$ cat src/rtl/axil_arbiter_rd_if.sv
// axil_arbiter_rd_if: request, grant and gated AR/R handshake signals around the read arbiter.
interface axil_arbiter_rd_if #(parameter int NUMBER_MASTER = 2);
  logic [NUMBER_MASTER-1:0] m_axil_arvalid;
  logic [NUMBER_MASTER-1:0] grant_rd;
  logic                     busy;
  logic                     xbar_arvalid;
  logic                     xbar_arready;
  logic                     xbar_rvalid;
  logic                     xbar_rready;
  logic                     s_axil_arvalid;
  logic                     s_axil_arready;
  logic                     s_axil_rvalid;
  logic                     s_axil_rready;
  modport master (
    input  m_axil_arvalid, xbar_arvalid, xbar_rready, s_axil_arready, s_axil_rvalid,
    output grant_rd, busy, xbar_arready, xbar_rvalid, s_axil_arvalid, s_axil_rready
  );
  modport slave (
    output m_axil_arvalid, xbar_arvalid, xbar_rready, s_axil_arready, s_axil_rvalid,
    input  grant_rd, busy, xbar_arready, xbar_rvalid, s_axil_arvalid, s_axil_rready
  );
endinterface

$ cat src/rtl/axil_arbiter_rd.sv
// axil_arbiter_rd: round-robin read arbiter holding each grant for one full AR+R read.
module axil_arbiter_rd #(
  parameter int NUMBER_MASTER = 2
) (
  input logic              aclk,
  input logic              areset,
  axil_arbiter_rd_if.master bus
);
  localparam int N  = NUMBER_MASTER;
  localparam int IW = N > 1 ? $clog2(N) : 1;
  typedef enum logic [1:0] {IDLE, ADDR, DATA} state_t;
  state_t        state_q, state_d;
  logic [N-1:0]  grant_q, grant_d, onehot;
  logic [IW-1:0] ptr_q, ptr_d, gidx, nptr, base, sel;
  logic          req, ar_hs, r_hs;
  int            idx;
  assign req   = |bus.m_axil_arvalid;
  assign ar_hs = bus.xbar_arvalid & bus.s_axil_arready;
  assign r_hs  = bus.s_axil_rvalid & bus.xbar_rready;
  // On a completing read the scan already starts past the just-served master.
  always_comb begin
    gidx = '0;
    idx  = 0;
    for (int i = 0; i < N; i++) if (grant_q[i]) gidx = IW'(i);
    nptr = (gidx == IW'(N - 1)) ? '0 : gidx + 1'b1;
    base = (state_q == DATA) ? nptr : ptr_q;
    sel  = base;
    for (int k = N - 1; k >= 0; k--) begin
      idx = (int'(base) + k) % N;
      if (bus.m_axil_arvalid[idx[IW-1:0]]) sel = idx[IW-1:0];
    end
    onehot = req ? (N'(1) << sel) : '0;
  end
  always_comb begin
    state_d = state_q;
    grant_d = grant_q;
    ptr_d   = ptr_q;
    case (state_q)
      IDLE: begin
        state_d = req ? ADDR : IDLE;
        grant_d = onehot;
      end
      ADDR: state_d = ar_hs ? DATA : ADDR;
      DATA: if (r_hs) begin
        ptr_d   = nptr;
        grant_d = onehot;
        state_d = req ? ADDR : IDLE;
      end
      default: begin
        state_d = IDLE;
        grant_d = '0;
      end
    endcase
  end
  always_ff @(posedge aclk or posedge areset)
    if (areset) begin
      state_q <= IDLE;
      grant_q <= '0;
      ptr_q   <= '0;
    end else begin
      state_q <= state_d;
      grant_q <= grant_d;
      ptr_q   <= ptr_d;
    end
  assign bus.grant_rd       = grant_q;
  assign bus.busy           = state_q != IDLE;
  assign bus.s_axil_arvalid = (state_q == ADDR) & bus.xbar_arvalid;
  assign bus.xbar_arready   = (state_q == ADDR) & bus.s_axil_arready;
  assign bus.xbar_rvalid    = (state_q == DATA) & bus.s_axil_rvalid;
  assign bus.s_axil_rready  = (state_q == DATA) & bus.xbar_rready;
endmodule
$ cat src/flat_wrapper.sv
// flat-port wrapper written by rule: the top's interface ports become plain ports
module axil_arbiter_rd_flat 
#(
  parameter int NUMBER_MASTER = 2
)
  (aclk, areset, bus_m_axil_arvalid, bus_xbar_arvalid, bus_xbar_rready, bus_s_axil_arready, bus_s_axil_rvalid, bus_grant_rd, bus_busy, bus_xbar_arready, bus_xbar_rvalid, bus_s_axil_arvalid, bus_s_axil_rready);
  axil_arbiter_rd_if #(.NUMBER_MASTER(NUMBER_MASTER)) bus_i ();
  input logic aclk;
  input logic areset;
  input wire logic [$bits(bus_i.m_axil_arvalid)-1:0] bus_m_axil_arvalid;
  input wire logic [$bits(bus_i.xbar_arvalid)-1:0] bus_xbar_arvalid;
  input wire logic [$bits(bus_i.xbar_rready)-1:0] bus_xbar_rready;
  input wire logic [$bits(bus_i.s_axil_arready)-1:0] bus_s_axil_arready;
  input wire logic [$bits(bus_i.s_axil_rvalid)-1:0] bus_s_axil_rvalid;
  output wire logic [$bits(bus_i.grant_rd)-1:0] bus_grant_rd;
  output wire logic [$bits(bus_i.busy)-1:0] bus_busy;
  output wire logic [$bits(bus_i.xbar_arready)-1:0] bus_xbar_arready;
  output wire logic [$bits(bus_i.xbar_rvalid)-1:0] bus_xbar_rvalid;
  output wire logic [$bits(bus_i.s_axil_arvalid)-1:0] bus_s_axil_arvalid;
  output wire logic [$bits(bus_i.s_axil_rready)-1:0] bus_s_axil_rready;
  assign bus_i.m_axil_arvalid = bus_m_axil_arvalid;
  assign bus_i.xbar_arvalid = bus_xbar_arvalid;
  assign bus_i.xbar_rready = bus_xbar_rready;
  assign bus_i.s_axil_arready = bus_s_axil_arready;
  assign bus_i.s_axil_rvalid = bus_s_axil_rvalid;
  assign bus_grant_rd = bus_i.grant_rd;
  assign bus_busy = bus_i.busy;
  assign bus_xbar_arready = bus_i.xbar_arready;
  assign bus_xbar_rvalid = bus_i.xbar_rvalid;
  assign bus_s_axil_arvalid = bus_i.s_axil_arvalid;
  assign bus_s_axil_rready = bus_i.s_axil_rready;
  axil_arbiter_rd #(.NUMBER_MASTER(NUMBER_MASTER)) u_core (.aclk(aclk), .areset(areset), .bus(bus_i));
endmodule
$ cat config.mk
export PLATFORM = ihp-sg13g2
export DESIGN_NAME = axil_arbiter_rd_flat
export DESIGN_NICKNAME = d
export VERILOG_FILES = /design/src/rtl/axil_arbiter_rd_if.sv /design/src/rtl/axil_arbiter_rd.sv /design/src/flat_wrapper.sv
export SDC_FILE = /design/constraint.sdc
export NUM_CORES = 1
export LEC_CHECK = 0
export ABC_AREA = 0
export BUFFER_PORTS_ARGS = -buffer_cell sg13g2_buf_2
export CORE_AREA = 18 18 81 84
export CTS_BUF_LIST = sg13g2_buf_8
export DETAILED_ROUTE_END_ITERATION = 10
export DIE_AREA = 0 0 99 102
export PLACE_DENSITY_LB_ADDON = 0.05
export SYNTH_ARGS = -nofsm -noshare
export SYNTH_HDL_FRONTEND = slang
export SYNTH_SLANG_ARGS = --single-unit
$ cat constraint.sdc
create_clock -name aclk -period 1.35 [get_ports aclk]
set_input_delay 0.2025 -clock aclk [delete_from_list [all_inputs] [get_ports aclk]]
set_output_delay 0.2025 -clock aclk [all_outputs]
set_load 0.05 [all_outputs]
Yosys cells after proc, flatten, opt, wreduce, memory -nomap -nowiden
Index checks and enable logic that the tools add are counted.

operators by class
  $add $sub $neg = 2
  order comparisons = 2
  equal/unequal tests = 3
  shifts and indexed selects = 1
  mux-type cells = 16
  bitwise operators = 7
  reductions and logical operators = 5

operators with widths
  kind                 number
  $pmux 2 s3           2
  $mux 1               10
  $mux 2               4
  $and 1x1->1          6
  $lt 1x2->1 const B   2
  $reduce_and 2->1     2
  $add 1x1->1 const B  2
  $eq 2x1->1 const B   1
  $eq 2x2->1 const B   1
  $logic_not 2->1      1
  $ne 2x1->1 const B   1
  $reduce_bool 2->1    1
  $reduce_or 2->1      1
  $shl 1x1->2 const A  1
  $not 1->1            1

storage, ports and cells
  bits in registers = 5
  input bits = 8
  output and inout port bits = 7
  logic and storage cells = 39

Longest topological paths before layout
Gate-level depths: netlist of the first run.

  depth after elaboration = 13
  depth in mapped cells = 4
  gate-level depth less buffers = 4

Least setup slack after synthesis of the first run
No wires, ideal clock.

  path kind = flip-flop to flip-flop
  from = register u_core.state_q[1]
  to = register u_core.grant_q[1] (netlist: u_core.bus.grant_rd[1])
  library setup time = 0.117 ns
  arrival time = 0.784 ns
  required time = 1.233 ns
  setup slack = 0.449 ns
  stages on the path, launching flop included = 5
  path buffers = 0
  clock period less this slack = 0.901 ns
  cell sequence = dfrbpq_1 -> nor2b_2 -> mux2_2 -> a221oi_1 -> a21o_1

between the ends
  word-level cells in the longest chain between the ends = 11
  elaborated cells on any way between the ends = 18
  classes of those cells = 1 x add/sub; 3 x eq/ne; 1 x shift; 10 x mux; 1 x bitwise; 2 x reduce/logical

RTL lines
  what                                        RTL line                                      text
  start: declaration                          axil_arbiter_rd.sv:12                         state_t state_q, state_d;
  start signal: assignment                    axil_arbiter_rd.sv:61                         state_q <= state_d;
  $eq 2x2->1                                  axil_arbiter_rd.sv:26, axil_arbiter_rd.sv:38
  $mux 1                                      axil_arbiter_rd.sv:26                         base = (state_q == DATA) ? nptr : ptr_q;
  $add 1x1->1                                 axil_arbiter_rd.sv:29                         idx = (int'(base) + k) % N;
  $mux 1 (implied by the code) (2 in series)  axil_arbiter_rd.sv:30                         if (bus.m_axil_arvalid[idx[IW-1:0]]) sel = idx[IW-1:0];
  $mux 1 (2 in series)                        axil_arbiter_rd.sv:30
  $shl 1x1->2                                 axil_arbiter_rd.sv:32                         onehot = req ? (N'(1) << sel) : '0;
  $mux 2                                      axil_arbiter_rd.sv:32
  $mux 2                                      axil_arbiter_rd.sv:44                         DATA: if (r_hs) begin
  $pmux 2 s3                                  axil_arbiter_rd.sv:38                         case (state_q)
  end signal: assignment                      axil_arbiter_rd.sv:62                         grant_q <= grant_d;
  end: declaration                            axil_arbiter_rd.sv:13                         logic [N-1:0] grant_q, grant_d, onehot;

Several ways; a longest one is shown, not always the timed one. The select of a mux whose other input is x is not followed.
A chain may end at the register's enable or synchronous reset.

Worst setup path after layout of the first run
  from = register u_core.state_q[0]
  to = output port bus_s_axil_arvalid

between the ends
  word-level cells in the longest chain between the ends = 2

RTL lines
  what              RTL line               text
  $eq 2x1->1        axil_arbiter_rd.sv:67  assign bus.s_axil_arvalid = (state_q == ADDR) & bus.xbar_arvalid;
  $and 1x1->1       axil_arbiter_rd.sv:67
  end: declaration  flat_wrapper.sv:19     output wire logic [$bits(bus_i.s_axil_arvalid)-1:0] bus_s_axil_arvalid;

No other way between the ends.

==> results of run 1 <==
[path summary, 6_finish.rpt]
kind                       slack (ns)  cells after the start          startpoint                endpoint
max                              0.31                      3   u_core.state_q[0]      bus_s_axil_arvalid
min                              0.29                      2  bus_s_axil_arready       u_core.state_q[1]
max reg2reg                      0.36                      4   u_core.state_q[1]  u_core.bus.grant_rd[1]
min reg2reg                      0.34                      1        u_core.ptr_q            u_core.ptr_q
max in group asynchronous        0.93                      2              areset  u_core.bus.grant_rd[1]
min in group asynchronous        0.40                      2              areset       u_core.state_q[1]
[cell families after synthesis]
family          share of synthesized area (%)
buf+inv                                  6.03
flops                                    42.9
compound gates                           15.9
mux                                      6.67
simple gates                             28.6
[power by group]
group / internal [mW] / total [mW] / switching, mW
sequential: 0.287 / 0.332 / 0.0442
combinational: 0.129 / 0.315 / 0.186
clock: 0.165 / 0.219 / 0.0540
[cell usage after synthesis]
cell type	number	share of area [%]
and2_1	7	11
dfrbpq_1	5	43
inv_1	5	4.8
a21o_1	3	6.7
nand2_1	3	3.8
nor3_1	3	4.8
nand2b_1	2	3.2
o21ai_1	2	3.2
a21oi_1	1	1.6
a221oi_1	1	2.5
a22oi_1	1	1.9
buf_1	1	1.3
mux2_1	1	3.2
mux2_2	1	3.5
nor2b_1	1	1.6
nor2b_2	1	2.2
or2_2	1	1.9
[final cells by class]
| type | instances | area [µm²] |
|---|---|---|
| inverters | 5 | 27.2 |
| fillers | 303 | 3240 |
| clock inverters | 1 | 5.44 |
| multi-input cells | 28 | 292 |
| repair buffers | 14 | 127 |
| clock buffers | 3 | 70.8 |
| flip-flops and latches | 5 | 245 |
[worst register-to-register path, delay by kind of cell (launching register included)]
family | cells | stage delay (ns)
multiplexers | 1 | 0.22
flip-flops | 1 | 0.24
AO/OA/AOI/OAI | 2 | 0.23
AND/OR/NAND/NOR | 1 | 0.20
[sequential cells by signal, indices dropped and copies added (netlist names)]
| name | count |
|---|---|
| u_core.ptr_q | 1 |
| u_core.state_q | 2 |
| u_core.bus.grant_rd | 2 |
[layout by cell type (no fill, tap or decap)]
cell type  count
nand2b_1       2
mux2_2         1
dfrbpq_1       5
a21oi_1        1
nand2_1        3
nor2b_1        1
inv_1          6
a21o_1         3
a22oi_1        1
and2_1         7
mux2_1         1
nor2b_2        1
buf_8          3
or2_2          1
a221oi_1       1
nor3_1         3
buf_2         14
o21ai_1        2
[layer usage]
metal   routed length, µm  up-vias  GRT usage [%]
Metal2                880      128           5.50
Metal1                  -      166              -
Metal5                  0        -              0
Metal3                562        0           3.46
Metal4                  0        0              0
[stage by stage]
step                      setup WS (ns)  instances  hold WS (ns)
after floorplan                   0.449         39         0.309
after global placement            0.365         52         0.341
after detailed placement          0.362         52         0.337
after CTS                         0.295         56         0.285
after global routing              0.260         56         0.284
final                             0.314         56         0.286
==> impl_metrics.toml, run 1 <==
[run_status]
status = "complete, no violations"

[yosys]
synth.distinct_cells = 17
synth-seq-cells = 5
ys_warn_count = 1
avgSynthCellArea_um2 = 14.7
seq_area_frac_synth_pct = 42.9
synth_fp_nets = 47
syn_inst = 39
syn-cell-area_um2 = 572

[worst_setup_path]
max_stage_delay_ns = 0.25
crit_type = "flop to primary output"
critPathMaxFanout = 8
endpoint_kind = "primary output"
path_cells = "nor2b_1, and2_1, buf_2"
slowest_stage = "dfrbpq_1"
crit_path_start_kind = "flop"
arrival_ns = 0.83
cp.required_ns = 1.15
path_buf_inv = 1
crit_family = "simple AND/OR/NAND/NOR gates"

[finish]
layout.nets = 65
diodes = 0
drive_gt1_share_pct = 35.7
area_delta_synth_final_pct = 34.3
stdcell_area_um2 = 767
final_core_util_pct = 19.1

[placement]
dpl-instance-area_um2 = 691
port_buffers = 14
gp_congestion = 0.454
hpwlAfterDp_um = 1170

[floorplan]
tap_cells = 0
start_util_pct = 14.3
die_area_um2 = 10100
die_h_um = 102
rows = 17
io_pins = 15
core_um2 = 4010
die_w_um = 99

[drt]
drt_iter0_drc = 16
dr.pass1.iters = 4
drt-vias-per-instance = 5.25
drc = 0
vias = 294
wl_per_cell_um = 25.8
antenna_left = 0
drt-total-wl_um = 1440

[timing]
maxSlewHeadroom_pct = 94.1
max_freq_ghz = 0.965
drv_fanout = 0
clock_skew_ns = 0.000242
finalSetupTns_ns = 0
finalCriticalPeriod_ns = 1.04
finalHoldViolCount = 0
finalCritPeriodShare_pct = 76.8
setup_violations = 0
grt_setup_unrepaired = "false"
tightestPinTransition_ns = 0.148
slew_viol_final = 0

[global_routing]
grt_use_total_pct = 2.19
grt_pass1_vias = 336
grt_max_degree = 9
grt_pass1_wl_um = 2200
overflow = 0
antenna_found_initial = 0

[cts]
cts_hold_buf = 0
cts_buffers = 3
cts.path.max_buffers = 2
clock_sinks = 5
cts_setup_buffers = 0
cts-resized-gates = 0
cts_root_buf = "buf_8"
clk_pin_slew_ns = 0.02
cts_tree = "built"
h-tree-depth = 1
clk_latency_ns = 0.12

[power]
p_leak_nw = 204
power.density_nw_per_um2 = 1130
ir_worst_vdd_uv = 1920
power_mw = 0.866

[worst_hold_path]
hp-class = "input port to flop"

[run]
drv_cap = 0
No activity file was read; power rests on OpenSTA's default activity.
==> inputs of run 2 (changes only) <==
Clock period 1.35 ns to 0.86 ns, I/O delays scaled along.
==> impl_metrics.toml, run 2 (synthesized netlist as in run 1, its figures left out) <==
[run_status]
status = "finished with violations"
violations = "negative setup slack"

[worst_setup_path]
r2r_cells = 4
timing.rr.end = "u_core.bus.grant_rd[1]"
crit_path_start_kind = "flop"
path_cells = "nor2b_2, mux2_2, a221oi_1, a21o_1"
r2r_start = "u_core.state_q[1]"
cp.required_ns = 0.86
crit_family = "compound AO/OA/AOI/OAI gates"
path_buf_inv = 0
arrival_ns = 0.87
critPathMaxFanout = 3
slowest_stage = "mux2_2"
crit_type = "flop to flop"
endpoint_kind = "flop"
max_stage_delay_ns = 0.20
rrSetupSlack_ns = -0.01

[drt]
wl_metal2_um = 957
dr.pass1.iters = 2
drc = 0
wl_metal4_um = 2
vias = 342
wl_per_cell_um = 23.3
wl_metal3_um = 554
drt_iter0_drc = 35
antenna_left = 0
drt-vias-per-instance = 5.26
drt-total-wl_um = 1520

[finish]
final_core_util_pct = 22.0
layoutNonFillerInstCount = 65
diodes = 0
final_common_cell = "buf_2"
ff_latch_area_um2 = 247
area_delta_synth_final_pct = 54.6
layout.nets = 74
fillerInstances = 308
multiInputGateArea_um2 = 298
mostFrequentLayoutCells = "buf_2 (12), buf_1 (7), inv_1 (6), and2_1 (6), buf_8 (5)"
drive_gt1_share_pct = 38.5

[timing]
finalSetupTns_ns = -0.0218
grt_setup_unrepaired = "true"
clock_skew_ns = 0.000426
tightestPinTransition_ns = 0.144
finalCritPeriodShare_pct = 101
finalHoldViolCount = 0
finalCriticalPeriod_ns = 0.870
worst_slack_ns = -0.00968
slew_viol_final = 0
drv_fanout = 0
max_freq_ghz = 1.15
maxSlewHeadroom_pct = 94.2
setup_violations = 3

[global_routing]
grt_pass1_vias = 341
overflow = 0
grt_max_degree = 7
antenna_found_initial = 0
grt_use_total_pct = 2.12
grt_pass1_wl_um = 2200

[cts]
clk_pin_slew_ns = 0.02
clock_sinks = 5
h-tree-depth = 1
cts.path.max_buffers = 2
cts_buffers = 3
cts_tree = "built"
clk_latency_ns = 0.12
cts_root_buf = "buf_8"

[power]
p_leak_nw = 197
power_mw = 1.45
ir_worst_vdd_uv = 6940
power.density_nw_per_um2 = 1640

[floorplan]
core_um2 = 4010
io_pins = 15
start_util_pct = 14.3
die_w_um = 99
rows = 17
die_area_um2 = 10100
tap_cells = 0
die_h_um = 102

[placement]
gp_congestion = 0.455
port_buffers = 14
pre_cts_slack_ns = 0.0271
placed_cells = 56
hpwlAfterDp_um = 1180

[worst_hold_path]
hold_depth = 2
hold_end = "u_core.state_q[1]"
hp-start = "bus_s_axil_arready"
hp-class = "input port to flop"

[run]
drv_cap = 0
run 2: cell types whose count changed in the layout (fill, tap and decap cells not counted):
cell      delta
and2_2       +1
dfrbpq_2     +1
buf_1        +7
nor2b_1      -1
buf_4        +2
and2_1       -1
buf_2        -2
buf_8        +2
dfrbpq_1     -1
nor2b_2      +1
run 2: layout make-up:
class	instances	area share [%]
multi-input combinational	28	33.7
sequential	5	27.9
timing repair buffer	23	26.7
clock buffer	3	8.01
inverter	5	3.08
clock inverter	1	0.616
run 2: how the worst max path moves through the flow:
stage / startpoint / to / slack, ns / depth (start not counted)
after floorplan: u_core.state_q[1] / u_core.bus.grant_rd[1] / -0.008 / 4
after global placement: u_core.state_q[1] / u_core.bus.grant_rd[1] / 0.03 / 4
after detailed placement: u_core.state_q[1] / u_core.bus.grant_rd[1] / 0.03 / 4
after CTS: u_core.state_q[1] / bus_s_axil_rready / 0.003 / 4
after global routing: u_core.state_q[1] / u_core.bus.grant_rd[1] / -0.08 / 4
final: u_core.state_q[1] / u_core.bus.grant_rd[1] / -0.01 / 4
run 2: per-stage QoR:
step           cell area (µm²)  hold slack, ns
2_1_floorplan              575           0.253
3_3_place_gp               726           0.330
3_5_place_dp               726           0.332
4_1_cts                    856           0.216
5_1_grt                    884           0.215
6_report                   884           0.215
run 2: timing repair:
item,4_1_cts,5_1_grt
endpoints found under the setup margin,4,7
pin swaps,2,3
gates resized for setup,6,1
setup buffers,2,3
hold buffers,0,0
run 2: worst reg2reg max path, stage by stage (launching register included):
cell,delay (ns)
dfrbpq_2,0.19
nor2b_2,0.13
mux2_2,0.20
a221oi_1,0.13
a21o_1,0.10
run 2: metal layers:
layer	track usage [%]	share of wire (%)	vias to the layer above
Metal4	0	0.13	0
Metal2	5.69	63	153
Metal1	-	-	187
Metal5	0	0	-
Metal3	3.05	37	2
run 2: where the power goes:
part           internal (mW)  switching (mW)
logic                  0.272           0.341
registers              0.454          0.0477
clock network          0.259          0.0781
total                  0.984           0.467
